`config.mk`:
```
export PLATFORM = ihp-sg13g2
export DESIGN_NAME = scalar_writeback_arbiter
export DESIGN_NICKNAME = d
export VERILOG_FILES = /design/src/rtl/scalar_writeback_arbiter_pkg.sv /design/src/rtl/scalar_writeback_arbiter_wb_fifo.sv /design/src/rtl/scalar_writeback_arbiter.sv
export SDC_FILE = /design/constraint.sdc
export NUM_CORES = 1
export LEC_CHECK = 0
export BUFFER_PORTS_ARGS = -buffer_cell sg13g2_buf_2
export CORE_UTILIZATION = 59
export CTS_CLUSTER_SIZE = 4
export DETAILED_ROUTE_END_ITERATION = 8
export PLACE_DENSITY_LB_ADDON = 0.08
export SLEW_MARGIN = 15
export SYNTH_ARGS = -nofsm -noshare
export SYNTH_HDL_FRONTEND = slang
export SYNTH_SLANG_ARGS = --single-unit
```
`constraint.sdc`:
```
create_clock -name clk -period 1.25 [get_ports clk]
set_input_delay 0.25 -clock clk [delete_from_list [all_inputs] [get_ports clk]]
set_output_delay 0.25 -clock clk [all_outputs]
set_load 0.05 [all_outputs]
```
`src/rtl/scalar_writeback_arbiter_pkg.sv`:
```
// Shared types for the scalar writeback arbiter: register index width and the
// entry format used by the load queue, the write port and the optional bypass.
package scalar_writeback_arbiter_pkg;

  localparam int SWB_REG_IDX_WIDTH = 7;
  localparam int SWB_VALUE_WIDTH   = 32;

  typedef struct packed {
    logic [SWB_REG_IDX_WIDTH-1:0] idx;
    logic [SWB_VALUE_WIDTH-1:0]   value;
    logic                         live;
  } scalar_wb_t;

  // A live entry aimed at register r is made stale by a younger ALU write to r.
  function automatic logic entry_hits_reg(input scalar_wb_t e,
                                          input logic [SWB_REG_IDX_WIDTH-1:0] r);
    return e.live && (e.idx == r);
  endfunction

endpackage

```
`src/rtl/scalar_writeback_arbiter_wb_fifo.sv`:
```
// scalar_wb_fifo: load-result queue with per-entry live bits that a concurrent
// ALU write can clear by register index.
module scalar_wb_fifo
  import scalar_writeback_arbiter_pkg::*;
#(
  parameter  int DEPTH = 4,
  localparam int PTR_W = $clog2(DEPTH),
  localparam int CNT_W = PTR_W + 1
) (
  input  logic                         clk,
  input  logic                         reset,
  input  logic                         push_i,
  input  scalar_wb_t                   push_entry_i,
  input  logic                         pop_i,
  input  logic                         kill_valid_i,
  input  logic [SWB_REG_IDX_WIDTH-1:0] kill_reg_i,
  output scalar_wb_t                   head_o,
  output logic [CNT_W-1:0]             count_o,
  output logic [CNT_W-1:0]             count_next_o,
  output logic                         empty_o
);

  scalar_wb_t       entries_q [DEPTH];
  scalar_wb_t       entries_d [DEPTH];
  logic [PTR_W-1:0] rd_ptr_q, rd_ptr_d;
  logic [PTR_W-1:0] wr_ptr_q, wr_ptr_d;
  logic [CNT_W-1:0] count_q, count_d;
  logic [DEPTH-1:0] kill_vec_s;

  // Entries hit by this cycle's ALU write.
  always_comb begin
    kill_vec_s = '0;
    for (int i = 0; i < DEPTH; i++) begin
      kill_vec_s[i] = kill_valid_i && entry_hits_reg(entries_q[i], kill_reg_i);
    end
  end

  // Next storage, pointers and count; a push lands after the kill, so a load
  // accepted alongside an ALU write to the same register stays live.
  always_comb begin
    entries_d = entries_q;
    for (int i = 0; i < DEPTH; i++) begin
      if (kill_vec_s[i]) begin
        entries_d[i].live = 1'b0;
      end else begin
        entries_d[i].live = entries_q[i].live;
      end
    end
    if (push_i) begin
      entries_d[wr_ptr_q] = push_entry_i;
    end else begin
      entries_d[wr_ptr_q] = entries_d[wr_ptr_q];
    end
    wr_ptr_d = push_i ? wr_ptr_q + PTR_W'(1) : wr_ptr_q;
    rd_ptr_d = pop_i  ? rd_ptr_q + PTR_W'(1) : rd_ptr_q;
    count_d  = count_q + {{PTR_W{1'b0}}, push_i} - {{PTR_W{1'b0}}, pop_i};
  end

  // State registers.
  always_ff @(posedge clk or negedge reset) begin
    if (!reset) begin
      for (int i = 0; i < DEPTH; i++) begin
        entries_q[i] <= '0;
      end
      rd_ptr_q <= '0;
      wr_ptr_q <= '0;
      count_q  <= '0;
    end else begin
      entries_q <= entries_d;
      rd_ptr_q  <= rd_ptr_d;
      wr_ptr_q  <= wr_ptr_d;
      count_q   <= count_d;
    end
  end

  assign head_o       = entries_q[rd_ptr_q];
  assign count_o      = count_q;
  assign count_next_o = count_d;
  assign empty_o      = (count_q == '0);

endmodule

```
`src/rtl/scalar_writeback_arbiter.sv`:
```
// Scalar register-file write-port arbiter: ALU results always win, loads queue
// and drain in ALU bubbles. Optional bypass ports under SCALAR_WB_BYPASS_EN.
module scalar_writeback_arbiter
  import scalar_writeback_arbiter_pkg::*;
#(
  parameter int REG_IDX_WIDTH   = SWB_REG_IDX_WIDTH,
  parameter int LOAD_FIFO_DEPTH = 4
) (
  input  logic                     clk,
  input  logic                     reset,
  input  logic                     ex_result_valid,
  input  logic [REG_IDX_WIDTH-1:0] ex_result_reg,
  input  logic [31:0]              ex_result_value,
  input  logic                     mem_result_valid,
  output logic                     mem_result_ready,
  input  logic [REG_IDX_WIDTH-1:0] mem_result_reg,
  input  logic [31:0]              mem_result_value,
  output logic                     wb_suspend_issue,
  output logic [REG_IDX_WIDTH-1:0] wb_writeback_reg,
  output logic [31:0]              wb_writeback_value,
  output logic                     wb_enable_scalar_writeback
`ifdef SCALAR_WB_BYPASS_EN
  ,
  output logic                     wb_bypass_valid,
  output logic [REG_IDX_WIDTH-1:0] wb_bypass_reg,
  output logic [31:0]              wb_bypass_value
`endif
);

  localparam int CNT_W = $clog2(LOAD_FIFO_DEPTH) + 1;

  scalar_wb_t       wb_q, wb_d;
  logic             suspend_q, suspend_d;
  scalar_wb_t       ex_entry_s, mem_entry_s, head_s;
  logic [CNT_W-1:0] count_s, count_next_s;
  logic             empty_s, handshake_s, push_s, pop_s;

  assign ex_entry_s  = '{idx: SWB_REG_IDX_WIDTH'(ex_result_reg),
                         value: ex_result_value, live: 1'b1};
  assign mem_entry_s = '{idx: SWB_REG_IDX_WIDTH'(mem_result_reg),
                         value: mem_result_value, live: 1'b1};

  // Ready depends only on stored count, so it never looks at ex_result_valid.
  assign mem_result_ready = (count_s < CNT_W'(LOAD_FIFO_DEPTH));
  assign handshake_s      = mem_result_valid && mem_result_ready;

  scalar_wb_fifo #(.DEPTH(LOAD_FIFO_DEPTH)) u_fifo (
    .clk          (clk),
    .reset        (reset),
    .push_i       (push_s),
    .push_entry_i (mem_entry_s),
    .pop_i        (pop_s),
    .kill_valid_i (ex_result_valid),
    .kill_reg_i   (ex_entry_s.idx),
    .head_o       (head_s),
    .count_o      (count_s),
    .count_next_o (count_next_s),
    .empty_o      (empty_s)
  );

  // Write-port selection: ALU, then queue head (dead heads pop silently), then
  // empty-queue load bypass; an idle cycle holds reg/value with enable low.
  always_comb begin
    wb_d      = '{idx: wb_q.idx, value: wb_q.value, live: 1'b0};
    push_s    = 1'b0;
    pop_s     = 1'b0;
    suspend_d = (count_next_s >= CNT_W'(LOAD_FIFO_DEPTH - 1));
    if (ex_result_valid) begin
      wb_d   = ex_entry_s;
      push_s = handshake_s;
    end else if (!empty_s) begin
      pop_s  = 1'b1;
      push_s = handshake_s;
      if (head_s.live) begin
        wb_d = head_s;
      end else begin
        wb_d.live = 1'b0;
      end
    end else if (handshake_s) begin
      wb_d = mem_entry_s;
    end else begin
      wb_d.live = 1'b0;
    end
  end

  // Registered write port and issue throttle.
  always_ff @(posedge clk or negedge reset) begin
    if (!reset) begin
      wb_q      <= '0;
      suspend_q <= 1'b0;
    end else begin
      wb_q      <= wb_d;
      suspend_q <= suspend_d;
    end
  end

  assign wb_enable_scalar_writeback = wb_q.live;
  assign wb_writeback_reg           = REG_IDX_WIDTH'(wb_q.idx);
  assign wb_writeback_value         = wb_q.value;
  assign wb_suspend_issue           = suspend_q;

`ifdef SCALAR_WB_BYPASS_EN
  assign wb_bypass_valid = wb_q.live;
  assign wb_bypass_reg   = REG_IDX_WIDTH'(wb_q.idx);
  assign wb_bypass_value = wb_q.value;
`endif

endmodule

```
# Word-level counts from Yosys, hierarchy flattened
# Cells that the tools add are included.
[totals]
ff_bits = 208
inputBits = 82
output_inout_bits = 42
word_cells = 73
[op_classes]
add_sub_neg = 4
magnitude_cmp = 5
n_eq_ne = 5
muxes = 25
bitwise = 2
n_reduce_logical = 13
[ops]
columns = ["operator", "n"]
rows = [
  ["bitwise mux 160 bit", 2],
  ["2-to-1 mux 40 bit", 7],
  ["binary-select mux 40 bit (select 2 bit)", 2],
  ["2-to-1 mux 160 bit", 1],
  ["demux 40 bit (select 2 bit)", 1],
  ["2-to-1 mux 39 bit", 2],
  ["equality test 7 bit", 4],
  ["logical AND 1 bit", 10],
  ["2-to-1 mux 1 bit", 10],
  [">= comparator 3 bit, second input constant", 2],
  ["NOT 2 -> 3 bit", 2],
  ["adder 2 x 1 -> 2 bit, second input constant", 2],
  ["adder 3 x 1 -> 3 bit", 1],
  [">= comparator 3 x 2 -> 1 bit, second input constant", 1],
  ["zero test 3 bit", 1],
  ["less-than comparator 3 x 1 -> 1 bit, second input constant", 1],
  ["less-than comparator 3 bit, second input constant", 1],
  ["!= test 3 x 2 -> 1 bit, second input constant", 1],
  ["nonzero test 3 bit", 1],
  ["subtractor 3 x 1 -> 3 bit", 1],
  ["AND reduction 2 bit", 1],
]

# Logic depth before layout (Yosys ltp)
# Gate-level depths: netlist (run 1).
[depth]
ltp_word = 9
depth_mapped = 8

# Hierarchy
# A second synthesis (run 1) with hierarchy kept.
[hier_totals]
cells_unflattened = 795
hier_area_um2 = 18869.8
[by_module_without_submodules]
columns = ["module", "instances", "cells_each", "area_each_um2", "seq_area_each_um2"]
rows = [
  ["scalar_wb_fifo", 1, 470, 13992.7, 8181.1],
  ["scalar_writeback_arbiter", 1, 325, 4877.1, 2008.5],
]

# Worst setup path before layout (run 1)
# No wires, ideal clock.
[synth_timing]
path_kind = "register -> register"
start = "reg u_fifo.wr_ptr_q[1]"
end = "reg u_fifo.entries_q[159] in the netlist's numbering"
arrival_ns = 0.956
slack_ns = 0.165
path_stages_with_launch = 6
period_less_slack_ns = 1.085
cell_sequence = "dfrbpq_1 buf_4 buf_2 mux4_1 a21oi_1 a21oi_1"
[synth_between]
elab_chain_cells = 7
[synth_rtl]
columns = ["item", "line", "source"]
rows = [
  ["from (decl)", "scalar_writeback_arbiter_wb_fifo.sv:26", "logic [PTR_W-1:0] wr_ptr_q, wr_ptr_d;"],
  ["from (signal assigned)", "scalar_writeback_arbiter_wb_fifo.sv:71", "wr_ptr_q <= wr_ptr_d;"],
  ["NOT 2 -> 3 bit (not written as such) *", "scalar_writeback_arbiter_wb_fifo.sv:50, scalar_writeback_arbiter_wb_fifo.sv:52", ""],
  [">= comparator 3 bit (not written as such) / less-than comparator 3 x 1 -> 1 bit (equally long branches)", "scalar_writeback_arbiter_wb_fifo.sv:50, scalar_writeback_arbiter_wb_fifo.sv:52", ""],
  ["logical AND 1 bit (not written as such)", "scalar_writeback_arbiter_wb_fifo.sv:50, scalar_writeback_arbiter_wb_fifo.sv:52", ""],
  ["2-to-1 mux 40 bit (not written as such)", "scalar_writeback_arbiter_wb_fifo.sv:50, scalar_writeback_arbiter_wb_fifo.sv:52", ""],
  ["demux 40 bit (select 2 bit)", "scalar_writeback_arbiter_wb_fifo.sv:50, scalar_writeback_arbiter_wb_fifo.sv:52", ""],
  ["bitwise mux 160 bit (on tied branches)", "scalar_writeback_arbiter_wb_fifo.sv:52, scalar_writeback_arbiter_wb_fifo.sv:50", ""],
  ["2-to-1 mux 160 bit *", "scalar_writeback_arbiter_wb_fifo.sv:49", "if (push_i) begin"],
  ["to (signal assigned)", "scalar_writeback_arbiter_wb_fifo.sv:69", "entries_q <= entries_d;"],
  ["to (decl)", "scalar_writeback_arbiter_wb_fifo.sv:23", "scalar_wb_t entries_q [DEPTH];"],
]
# Mark *: on every way between the ends. The rest lies on a longest branch, timed or not. The select of a mux whose other input is x is not followed.
# A chain may end at the register's enable or synchronous reset.

# Worst setup path in the final report (run 1)
[layout_timing]
start = "reg u_fifo.wr_ptr_q[1]"
end = "reg u_fifo.entries_q[148] in the netlist's numbering"
# The elaborated chain is that of the path after synthesis.

==> results of run 1 <==
-- logic make-up (layout without fill, tap and decap cells) --
| family | after synthesis | after routing | synth area share [%] |
|---|---|---|---|
| multiplexers | 119 | 119 | 18.3 |
| AND/OR/NAND/NOR | 225 | 225 | 8.72 |
| flip-flops | 208 | 208 | 49.8 |
| XOR/XNOR | 32 | 32 | 2.27 |
| buffers and inverters | 181 | 469 | 6.61 |
| AO/OA/AOI/OAI | 294 | 294 | 14.3 |
-- timing repair --
action	in CTS	in global routing
pin swaps	0	3
setup buffers	0	4
endpoints found under the setup margin	11	138
gates resized for setup	4	11
-- routing by layer --
layer	vias up	routed length, um	global-route usage (%)
Metal1	4583	-	-
Metal4	2	1150	0.287
Metal2	4140	22400	27.9
Metal3	175	18700	18.2
Metal5	-	16	0
-- final cells by class --
type	instances	area, um^2	share of cell area, %
inverter	81	441	1.72
clock buffer	65	2750	10.7
timing repair buffer	323	3310	12.9
sequential	208	10200	39.8
multi-input combinational	670	8920	34.8
-- final timing paths --
kind,start,cells past startpoint,to
max,u_fifo.wr_ptr_q[1],5,u_fifo.entries_q[148]
min,reset,1,u_fifo.entries_q[136]
max reg2reg,u_fifo.wr_ptr_q[1],5,u_fifo.entries_q[148]
min reg2reg,u_fifo.entries_q[1],2,u_fifo.entries_q[1]
max in group asynchronous,reset,3,u_fifo.count_o[0]
min in group clk,mem_result_valid,3,u_fifo.count_o[0]
-- cell usage in the layout, fill, tap and decap left out, types with 43 or more instances in the layout --
| master | count |
|---|---|
| nand2_1 | 122 |
| a21oi_1 | 49 |
| o21ai_1 | 170 |
| buf_16 | 56 |
| buf_2 | 178 |
| nor2_1 | 43 |
| mux4_1 | 79 |
| inv_1 | 81 |
| buf_1 | 94 |
| dfrbpq_1 | 206 |
-- metrics by stage --
stage	TNS, ns	power, mW	instance area (um^2)
final	0	38.8	25600
after global routing	-0.112	40.5	25600
after CTS	0	38.7	25500
after detailed placement	-2.16	29.0	22800
after global placement	0	28.6	22700
after floorplan	0	24.9	20400
-- Yosys cell counts, drive strengths merged --
master	number	share of area [%]
a21o	1	0.062
a21oi	83	4.6
a22oi	40	2.1
and2	1	0.044
and3	1	0.062
buf	100	4.5
dfrbpq	208	50
inv	81	2.2
mux2	40	3.5
mux4	79	15
nand2	122	4.3
nand2b	5	0.22
nand3b	1	0.062
nand4	8	0.43
nor2	43	1.5
nor3	41	1.9
nor4	1	0.11
o21ai	170	7.5
or2	2	0.089
xnor2	32	2.3
-- critical path, cell delays in order, from the launching register on --
cell and delay [ns]:
dfrbpq_1 0.26, buf_4 0.20, buf_8 0.14, mux4_1 0.25, a21oi_2 0.14, a21oi_1 0.10
-- report_power, final --
group	total (mW)	internal, mW	switching [mW]
registers	15.2	13.6	1.53
logic	14.1	6.81	7.27
clock network	9.57	6.96	2.61
==> summary.md, run 1 <==
| Metric | Value |
|---|---|
| Tmin final | 1.22 ns |
| Die area | 0.0489 mm^2 |
| Fin crit share | 97.4% |
| Final Net Count | 1427 |
| Drt drc | 0 |
| Port-buffer cells | 123 |
| Max-fanout violation count | 0 |
| Antenna-violating nets left | 0 |
| Worst EP required | 1.44 ns |
| Antenna Cells | 0 |
| Setup Skew | 0.0126 ns |
| DIE WIDTH | 221 um |
| Longest Clk Path Bufs | 3 |
| Leakage power | 745 nW |
| R2R setup slack | 0.03 ns |
| DRT iter0 DRCs | 449 |
| Launching element type of the critical path | register |
| CTS H-tree depth | 3 |
| CP endpoint kind | register |
| CTS tree | done |
| Synth Cell Area | 0.0204 mm^2 |
| # hold bufs at CTS | 0 |
| Via-to-Cell Ratio | 6.61 |
| Pre-CTS setup slack | -0.278 ns |
| Status | completed |
| Peak Freq | 821 MHz |
| Clk sinks | 208 |
| IO Pins | 124 |
| Cells after Synth | 1059 |
| Final WS setup | 0.0323 ns |
| Vias in the first global route | 9291 |
| Pin count of the biggest net entering global routing | 9 |
| CTS clk-pin slew, worst paths | 0.02 ns |
| Initial antenna violation count | 0 |
| Drt wl/cell | 31.3 um |
| Worst Max-Slew Pin Slew | 0.281 ns |
| Slew headroom | 88.8% |
| Fillers | 1351 |
| Row count | 48 |
| Non-Filler Instances | 1347 |
| Die height | 221 um |
| PD cells | 1520 mW/mm^2 |
| Gr usage total | 11.3% |
| Final core occ | 76.0% |
| Final setup vio count | 0 |
| Area growth, synth to finish | 25.3% |
| Syn nets | 1141 |
| Final wirelength | 42200 um |
| Synthesized area per cell | 19.3 um^2 |
| Max-cap violations | 0 |
| GRT Residual Overflow | 0 |
| Peak VDD IR | 15.7 mV |
| DP Wirelength | 31600 um |
| Min-Delay Path Class | in -> async |
| Maximum fanout along the worst path | 8 |
| Via count | 8900 |
| Fin. max-slew vios | 0 |
| Worst hold slack | 0.192 ns |
| DP Cell Count | 1278 |
| First-pass GRT wire length | 65200 um |
| Ys Warns | 1 |
| CTS Buf Count | 61 |
| Clock root buffer | buf_8 |
| Tapcells | 0 |
| Initial core utilization | 60.7% |
| Seq/Total Area, Yosys | 49.8% |
| Clock Latency Late Sink | 0.33 ns |
| Crit path arrival time | 1.41 ns |
| Largest register FFs | 160 |
| Synth Register Bits | 208 |
| First-pass DRT Iterations | 5 |
| Synth cell types | 25 |
| Core ar. | 0.0337 mm^2 |
| RSZ-0062 raised after global routing | yes |
| Hold violation total from the final report | 0 |
| Ratio of cells with drive above 1 in the final layout | 24.8% |
| Crit path kind | reg -> reg |
| Placer Congestion | 0.506 |
No activity file was read; power rests on OpenSTA's default activity.
==> inputs of run 2 (changes only) <==
Settings changed: ABC_AREA set to 1, CORE_UTILIZATION 59 to 61.
==> summary.md, run 2 <==
| Metric | Value |
|---|---|
| Antenna-violating nets left | 0 |
| Critical path origin | u_fifo.wr_ptr_q[1] |
| Setup Skew | 0.0122 ns |
| Worst Setup EP | u_fifo.entries_q[153] |
| Clock Latency Late Sink | 0.33 ns |
| Worst Max-Slew Pin Slew | 0.235 ns |
| CP most frequent cell | nand2_1 |
| Final Net Count | 2318 |
| Most frequent cells in the layout | nand2_1 (857), nand3_1 (316), dfrbpq_1 (205), buf_2 (179), nand2_2 (137) |
| Drt wl/cell | 25.9 um |
| First-pass GRT wire length | 90400 um |
| IO Pins | 124 |
| Post-synth top area cell | dfrbpq_1 |
| CP max stage cell | dfrbpq_2 |
| Hold violation total from the final report | 0 |
| Comb pwr share | 39.6% |
| CP max stage delay | 0.21 ns |
| Leakage power | 828 nW |
| Crit path kind | reg -> reg |
| Seq pwr share | 37.2% |
| Fin crit share | 93.4% |
| Tapcells | 0 |
| Crit path arrival time | 1.36 ns |
| Cell Int Power | 27.1 mW |
| Sw frac | 34.6% |
| Port-buffer cells | 123 |
| # hold bufs at CTS | 0 |
| Via-to-Cell Ratio | 6.03 |
| Seq/Total Area, Yosys | 41.3% |
| Status | completed |
| Launching element type of the critical path | register |
| CTS tree | done |
| Worst hold slack | 0.209 ns |
| Clk network pwr share | 23.2% |
| Metal4 WL | 3510 um |
| Peak Freq | 856 MHz |
| Max-cap violations | 0 |
| Tmin final | 1.17 ns |
| Pin count of the biggest net entering global routing | 9 |
| Commonest non-fill, non-tap cell in the layout | nand2_1 |
| Placer Congestion | 0.532 |
| Final core occ | 75.9% |
| Synth Register Bits | 208 |
| Initial antenna violation count | 0 |
| Worst EP required | 1.45 ns |
| Cells after Synth | 1909 |
| Peak VDD IR | 43.1 mV |
| Count leader, synth | nand2_1 |
| Predominant post-synthesis flop cell | dfrbpq_1 |
| RSZ-0062 raised after global routing | yes |
| CP delay by family, top | simple AND/OR/NAND/NOR gates |
| Non-Filler Instances | 2238 |
| PD cells | 1390 mW/mm^2 |
| Via count | 13.5k |
| Synth area leaders | dfrbpq_1 (41%), nand2_1 (25%), nand3_1 (12%) |
| Slew headroom | 90.6% |
| Longest Clk Path Bufs | 3 |
| Core ar. | 0.0394 mm^2 |
| Sw power | 14.3 mW |
| Post-DP Area | 0.0270 mm^2 |
| Final setup vio count | 0 |
| Max-fanout violation count | 0 |
| Largest register FFs | 160 |
| First-pass DRT Iterations | 5 |
| Maximum fanout along the worst path | 8 |
| Finished Cell Area | 0.0299 mm^2 |
| Fillers | 1818 |
| Row count | 52 |
| Initial core utilization | 62.5% |
| DP Cell Count | 2164 |
| Synth cell types | 25 |
| Reg-to-reg startpoint | u_fifo.wr_ptr_q[1] |
| Clock root buffer | buf_8 |
| Fin. max-slew vios | 0 |
| Ratio of cells with drive above 1 in the final layout | 21.6% |
| Cell Chain, Critical Path | inv_1 > nor2_2 > buf_8 > buf_4 > nand2_1 > nand2_1 > nor2_1 > nand2_2 > nand3_1 > nand2_1 |
| CP endpoint kind | register |
| DP Wirelength | 43000 um |
| CTS Buf Count | 61 |
| Die area | 0.0557 mm^2 |
| Final wirelength | 58000 um |
| Critical path buffers and inverters | 3 |
| Metal2 wire length | 29800 um |
| Drt drc | 0 |
| Highest Signal Layer | Metal5 |
| Ys Warns | 1 |
| CTS H-tree depth | 3 |
| Synth Cell Area | 0.0247 mm^2 |
| FF-to-FF path depth | 10 |
| Syn nets | 1991 |
| DIE WIDTH | 236 um |
| Synthesized area per cell | 12.9 um^2 |
| Gr usage total | 13.7% |
| Post-synth top cells | nand2_1 (858), nand3_1 (316), dfrbpq_1 (208), nand2_2 (136), nor2_1 (104) |
| Critical path depth | 10 |
| Clk sinks | 208 |
| DRT iter0 DRCs | 1038 |
| Metal3 wire length | 24700 um |
| CTS clk-pin slew, worst paths | 0.02 ns |
| Post-synth top area share | 41.3% |
| FF-to-FF End | u_fifo.entries_q[153] |
| Area growth, synth to finish | 21.3% |
| Antenna Cells | 0 |
| Total Power | 41.5 mW |
| R2R setup slack | 0.08 ns |
| GRT Residual Overflow | 0 |
| Vias in the first global route | 13.2k |
| Min-Delay Path Class | in -> async |
| Die height | 236 um |
==> run 2: changes by cell type after synthesis, moves of 27 or more <==
cell     change
a22oi_1     -36
o21ai_1    -167
nand2_1    +736
a21oi_1     -34
nor2_1      +61
nor2b_1     +46
a21oi_2     -33
nand3_1    +316
mux4_1      -79
mux2_1      -40
buf_1       -27
nor3_1      -40
nand2_2    +136
==> run 2: worst min-delay path by stage <==
stage | start | endpoint | cells after the start
6_report | reset | u_fifo.entries_q[91] | 2
5_1_grt | reset | u_fifo.entries_q[91] | 2
4_1_cts | reset | u_fifo.entries_q[91] | 2
3_5_place_dp | wb_writeback_value[31] | wb_writeback_value[31] | 2
3_3_place_gp | u_fifo.entries_q[80] | u_fifo.entries_q[80] | 2
2_1_floorplan | u_fifo.entries_q[0] | u_fifo.entries_q[0] | 2
==> run 2: cell families after synthesis <==
logic type / after synthesis / synth area share (%)
xor gates and xnor gates: 8 / 0.471
buffers and inverters: 197 / 9.16
and+or+nand+nor: 1473 / 48.2
AOI/OAI and AO/OA: 23 / 0.875
DFF: 208 / 41.3
==> run 2: power by group through the flow <==
| stage | clock network (mW) | registers, mW | logic [mW] |
|---|---|---|---|
| 2_1_floorplan | 0 | 15.8 | 10.3 |
| 3_3_place_gp | 0 | 15.3 | 15.4 |
| 3_5_place_dp | 0 | 15.4 | 15.8 |
| 4_1_cts | 9.60 | 15.4 | 16.0 |
| 5_1_grt | 9.90 | 15.7 | 18.0 |
| 6_report | 9.61 | 15.4 | 16.4 |
==> run 2: area by class of cell <==
cell class,instances,area (um^2),area share (%)
inverter,76,474,1.58
multi-input combinational,1504,12200,40.9
sequential,208,10200,34.1
clock buffer,65,2750,9.20
timing repair buffer,385,4270,14.3
==> run 2: per-layer routing <==
layer   track usage (%)  vias to the layer above
Metal1                -                     6803
Metal2             34.9                     6180
Metal3             20.9                      512
Metal4            0.382                        2
Metal5                0                        -
==> run 2: timing repair <==
item                                    CTS  global route
pin swaps                                 0             3
gates resized for setup                   4            27
hold endpoints to repair                  0             0
setup buffers                             0             9
endpoints found under the setup margin    4           141
==> run 2: metrics by stage <==
| stage | setup TNS (ns) | setup WS (ns) |
|---|---|---|
| 6_report | 0 | 0.0821 |
| 5_1_grt | -0.154 | -0.0324 |
| 4_1_cts | 0 | 0.0192 |
| 3_5_place_dp | -0.0225 | -0.0146 |
| 3_3_place_gp | 0 | 0.0152 |
| 2_1_floorplan | 0 | 0.185 |
==> inputs of run 3 (changes only) <==
Settings changed: SYNTH_HIERARCHICAL set to 1.
Clock period 1.25 ns to 1.1 ns, I/O delays scaled along.
==> summary.md, run 3 <==
| Metric | Value |
|---|---|
| Status | finished, violations left |
| Violated checks | setup timing |
| DRT iter0 DRCs | 1108 |
| RSZ-0062 raised after global routing | yes |
| Post-synth top area share | 42.0% |
| Fin. max-slew vios | 0 |
| Worst EP required | 1.30 ns |
| Total Power | 51.3 mW |
| CTS H-tree depth | 3 |
| Clock Latency Late Sink | 0.33 ns |
| First-pass DRT Iterations | 5 |
| Max-cap violations | 0 |
| Clock root buffer | buf_8 |
| Cells after Synth | 1821 |
| Die height | 234 um |
| Drt drc | 0 |
| Placer Congestion | 0.524 |
| Tapcells | 0 |
| Antenna-violating nets left | 0 |
| Synth area leaders | dfrbpq_1 (42%), nand2_1 (24%), nor2_1 (7.2%) |
| Slew headroom | 86.3% |
| Post-synth top cells | nand2_1 (815), nor2_1 (240), dfrbpq_1 (208), nand3_1 (119), a21oi_1 (93) |
| Initial core utilization | 62.1% |
| Clk sinks | 208 |
| Most frequent cells in the layout | nand2_1 (618), nand2_2 (205), dfrbpq_1 (203), buf_2 (189), nor2_1 (188) |
| Port-buffer cells | 123 |
| Synth Register Bits | 208 |
| Launching element type of the critical path | register |
| Antenna Cells | 0 |
| R2R setup slack | -0.22 ns |
| Core ar. | 0.0391 mm^2 |
| Longest Clk Path Bufs | 3 |
| Tmin final | 1.32 ns |
| Final core occ | 81.7% |
| Predominant post-synthesis flop cell | dfrbpq_1 |
| Final Net Count | 2285 |
| Maximum fanout along the worst path | 7 |
| Min-Delay Path Class | in -> reg |
| Area growth, synth to finish | 31.6% |
| Reg-to-reg startpoint | u_fifo/count_o[0] |
| PD cells | 1610 mW/mm^2 |
| Hold violation total from the final report | 0 |
| Worst Setup EP | u_fifo/entries_q[73] |
| Seq/Total Area, Yosys | 42.0% |
| Leakage power | 767 nW |
| CP max stage delay | 0.18 ns |
| CP max stage cell | dfrbpq_2 |
| Final setup vio count | 204 |
| # hold bufs at CTS | 0 |
| Die area | 0.0550 mm^2 |
| Gr usage total | 13.7% |
| Initial antenna violation count | 0 |
| Crit path kind | reg -> reg |
| Count leader, synth | nand2_1 |
| Final WS setup | -0.217 ns |
| Peak Freq | 759 MHz |
| IO Pins | 124 |
| Ys Warns | 4 |
| Fin crit share | 120% |
| CTS Buf Count | 61 |
| Final wirelength | 59800 um |
| Cell Chain, Critical Path | nor3_2 > nand2_2 > and2_2 > buf_16 > buf_16 > a21oi_2 > nand3_1 > nand2_1 > nand2_1 |
| Post-synth top area cell | dfrbpq_1 |
| Synth Cell Area | 0.0243 mm^2 |
| Largest register FFs | 160 |
| Via-to-Cell Ratio | 6.22 |
| DP Wirelength | 41200 um |
| Via count | 13.7k |
| CTS clk-pin slew, worst paths | 0.02 ns |
| Worst Max-Slew Pin Slew | 0.343 ns |
| FF-to-FF path depth | 9 |
| DIE WIDTH | 234 um |
| Crit path arrival time | 1.52 ns |
| Row count | 52 |
| Peak VDD IR | 30.5 mV |
| CTS tree | done |
| CP endpoint kind | register |
| Ratio of cells with drive above 1 in the final layout | 33.8% |
| Synthesized area per cell | 13.3 um^2 |
| First-pass GRT wire length | 89700 um |
| Setup Skew | 0.00727 ns |
| Synth cell types | 28 |
| FF-to-FF End | u_fifo/entries_q[73] |
| Pin count of the biggest net entering global routing | 9 |
| GRT Residual Overflow | 0 |
| Max-fanout violation count | 0 |
| Critical path origin | u_fifo/count_o[0] |
| Vias in the first global route | 13.1k |
| Drt wl/cell | 27.1 um |
| Commonest non-fill, non-tap cell in the layout | nand2_1 |
## run 3: cell count changes after synthesis, moves of 34 or more
cell	previous run	this run
nor2_1	104	240
inv_1	67	28
nand2_1	858	815
a21oi_2	0	61
nand3_1	316	119
a22oi_1	4	46
a21oi_1	16	93
nand2_2	136	8
nor2b_1	46	12
## run 3: final cells by class
type	count	area (um^2)
Multi-Input combinational cell	1460	13000
Sequential cell	208	10200
Fill cell	1481	7140
Timing Repair Buffer	434	5700
Clock buffer	70	2790
Inverter	34	236
Tie cell	4	29.0
## run 3: worst max-delay path, delay by kind of cell (launching register included)
| family | cells | cell delay [ns] |
|---|---|---|
| flops | 1 | 0.18 |
| buf+inv | 2 | 0.19 |
| simple gates | 6 | 0.76 |
| compound gates | 1 | 0.06 |
## run 3: per-layer routing
layer / vias up / share of wire, % / global-route usage [%] / routed length (um)
Metal5: - / 0.028 / 0 / 17
Metal4: 4 / 7.1 / 0.301 / 4260
Metal2: 6362 / 51 / 35.6 / 30600
Metal3: 643 / 42 / 20.5 / 24900
Metal1: 6728 / - / - / -
## run 3: through the flow
stage          std cells  TNS, ns  hold WS, ns  setup slack [ns]  instance area (um^2)
2_1_floorplan       1824    -2.62        0.279           -0.0415                 24500
3_3_place_gp        2092   -31.87        0.280            -0.224                 26900
3_5_place_dp        2092   -33.25        0.282            -0.238                 26900
4_1_cts             2196   -18.34        0.145            -0.156                 31200
5_1_grt             2210   -48.54        0.146            -0.324                 31900
6_report            2210   -29.18        0.172            -0.217                 31900
## run 3: kinds of logic after synthesis
family	Yosys count	synth area share, %
flops	208	42.0
xor+xnor	20	1.20
other cells	1	0.0299
simple gates	1234	38.9
compound gates	206	9.42
buf+inv	152	8.48
## run 3: worst min-delay path by stage
stage / start / endpoint / slack [ns] / cells past startpoint
finish: ex_result_value[6] / wb_writeback_value[6] / 0.17 / 5
global route: ex_result_value[6] / wb_writeback_value[6] / 0.15 / 5
CTS: ex_result_value[1] / wb_writeback_value[1] / 0.15 / 5
detailed placement: wb_writeback_value[19] / wb_writeback_value[19] / 0.28 / 2
global placement: wb_writeback_reg[5] / wb_writeback_reg[5] / 0.28 / 2
floorplan: u_fifo/entries_q[63] / u_fifo/entries_q[63] / 0.28 / 2
## run 3: where the power goes
part	total, mW	internal, mW	switching (mW)
logic	22.8	9.99	12.8
clock network	11.0	7.96	3.06
registers	17.5	15.5	2.01
## run 3: timing repair
item	in CTS	in global routing
gates resized for setup	212	125
pin swaps	56	34
endpoints found under the setup margin	203	207
setup buffers	36	20
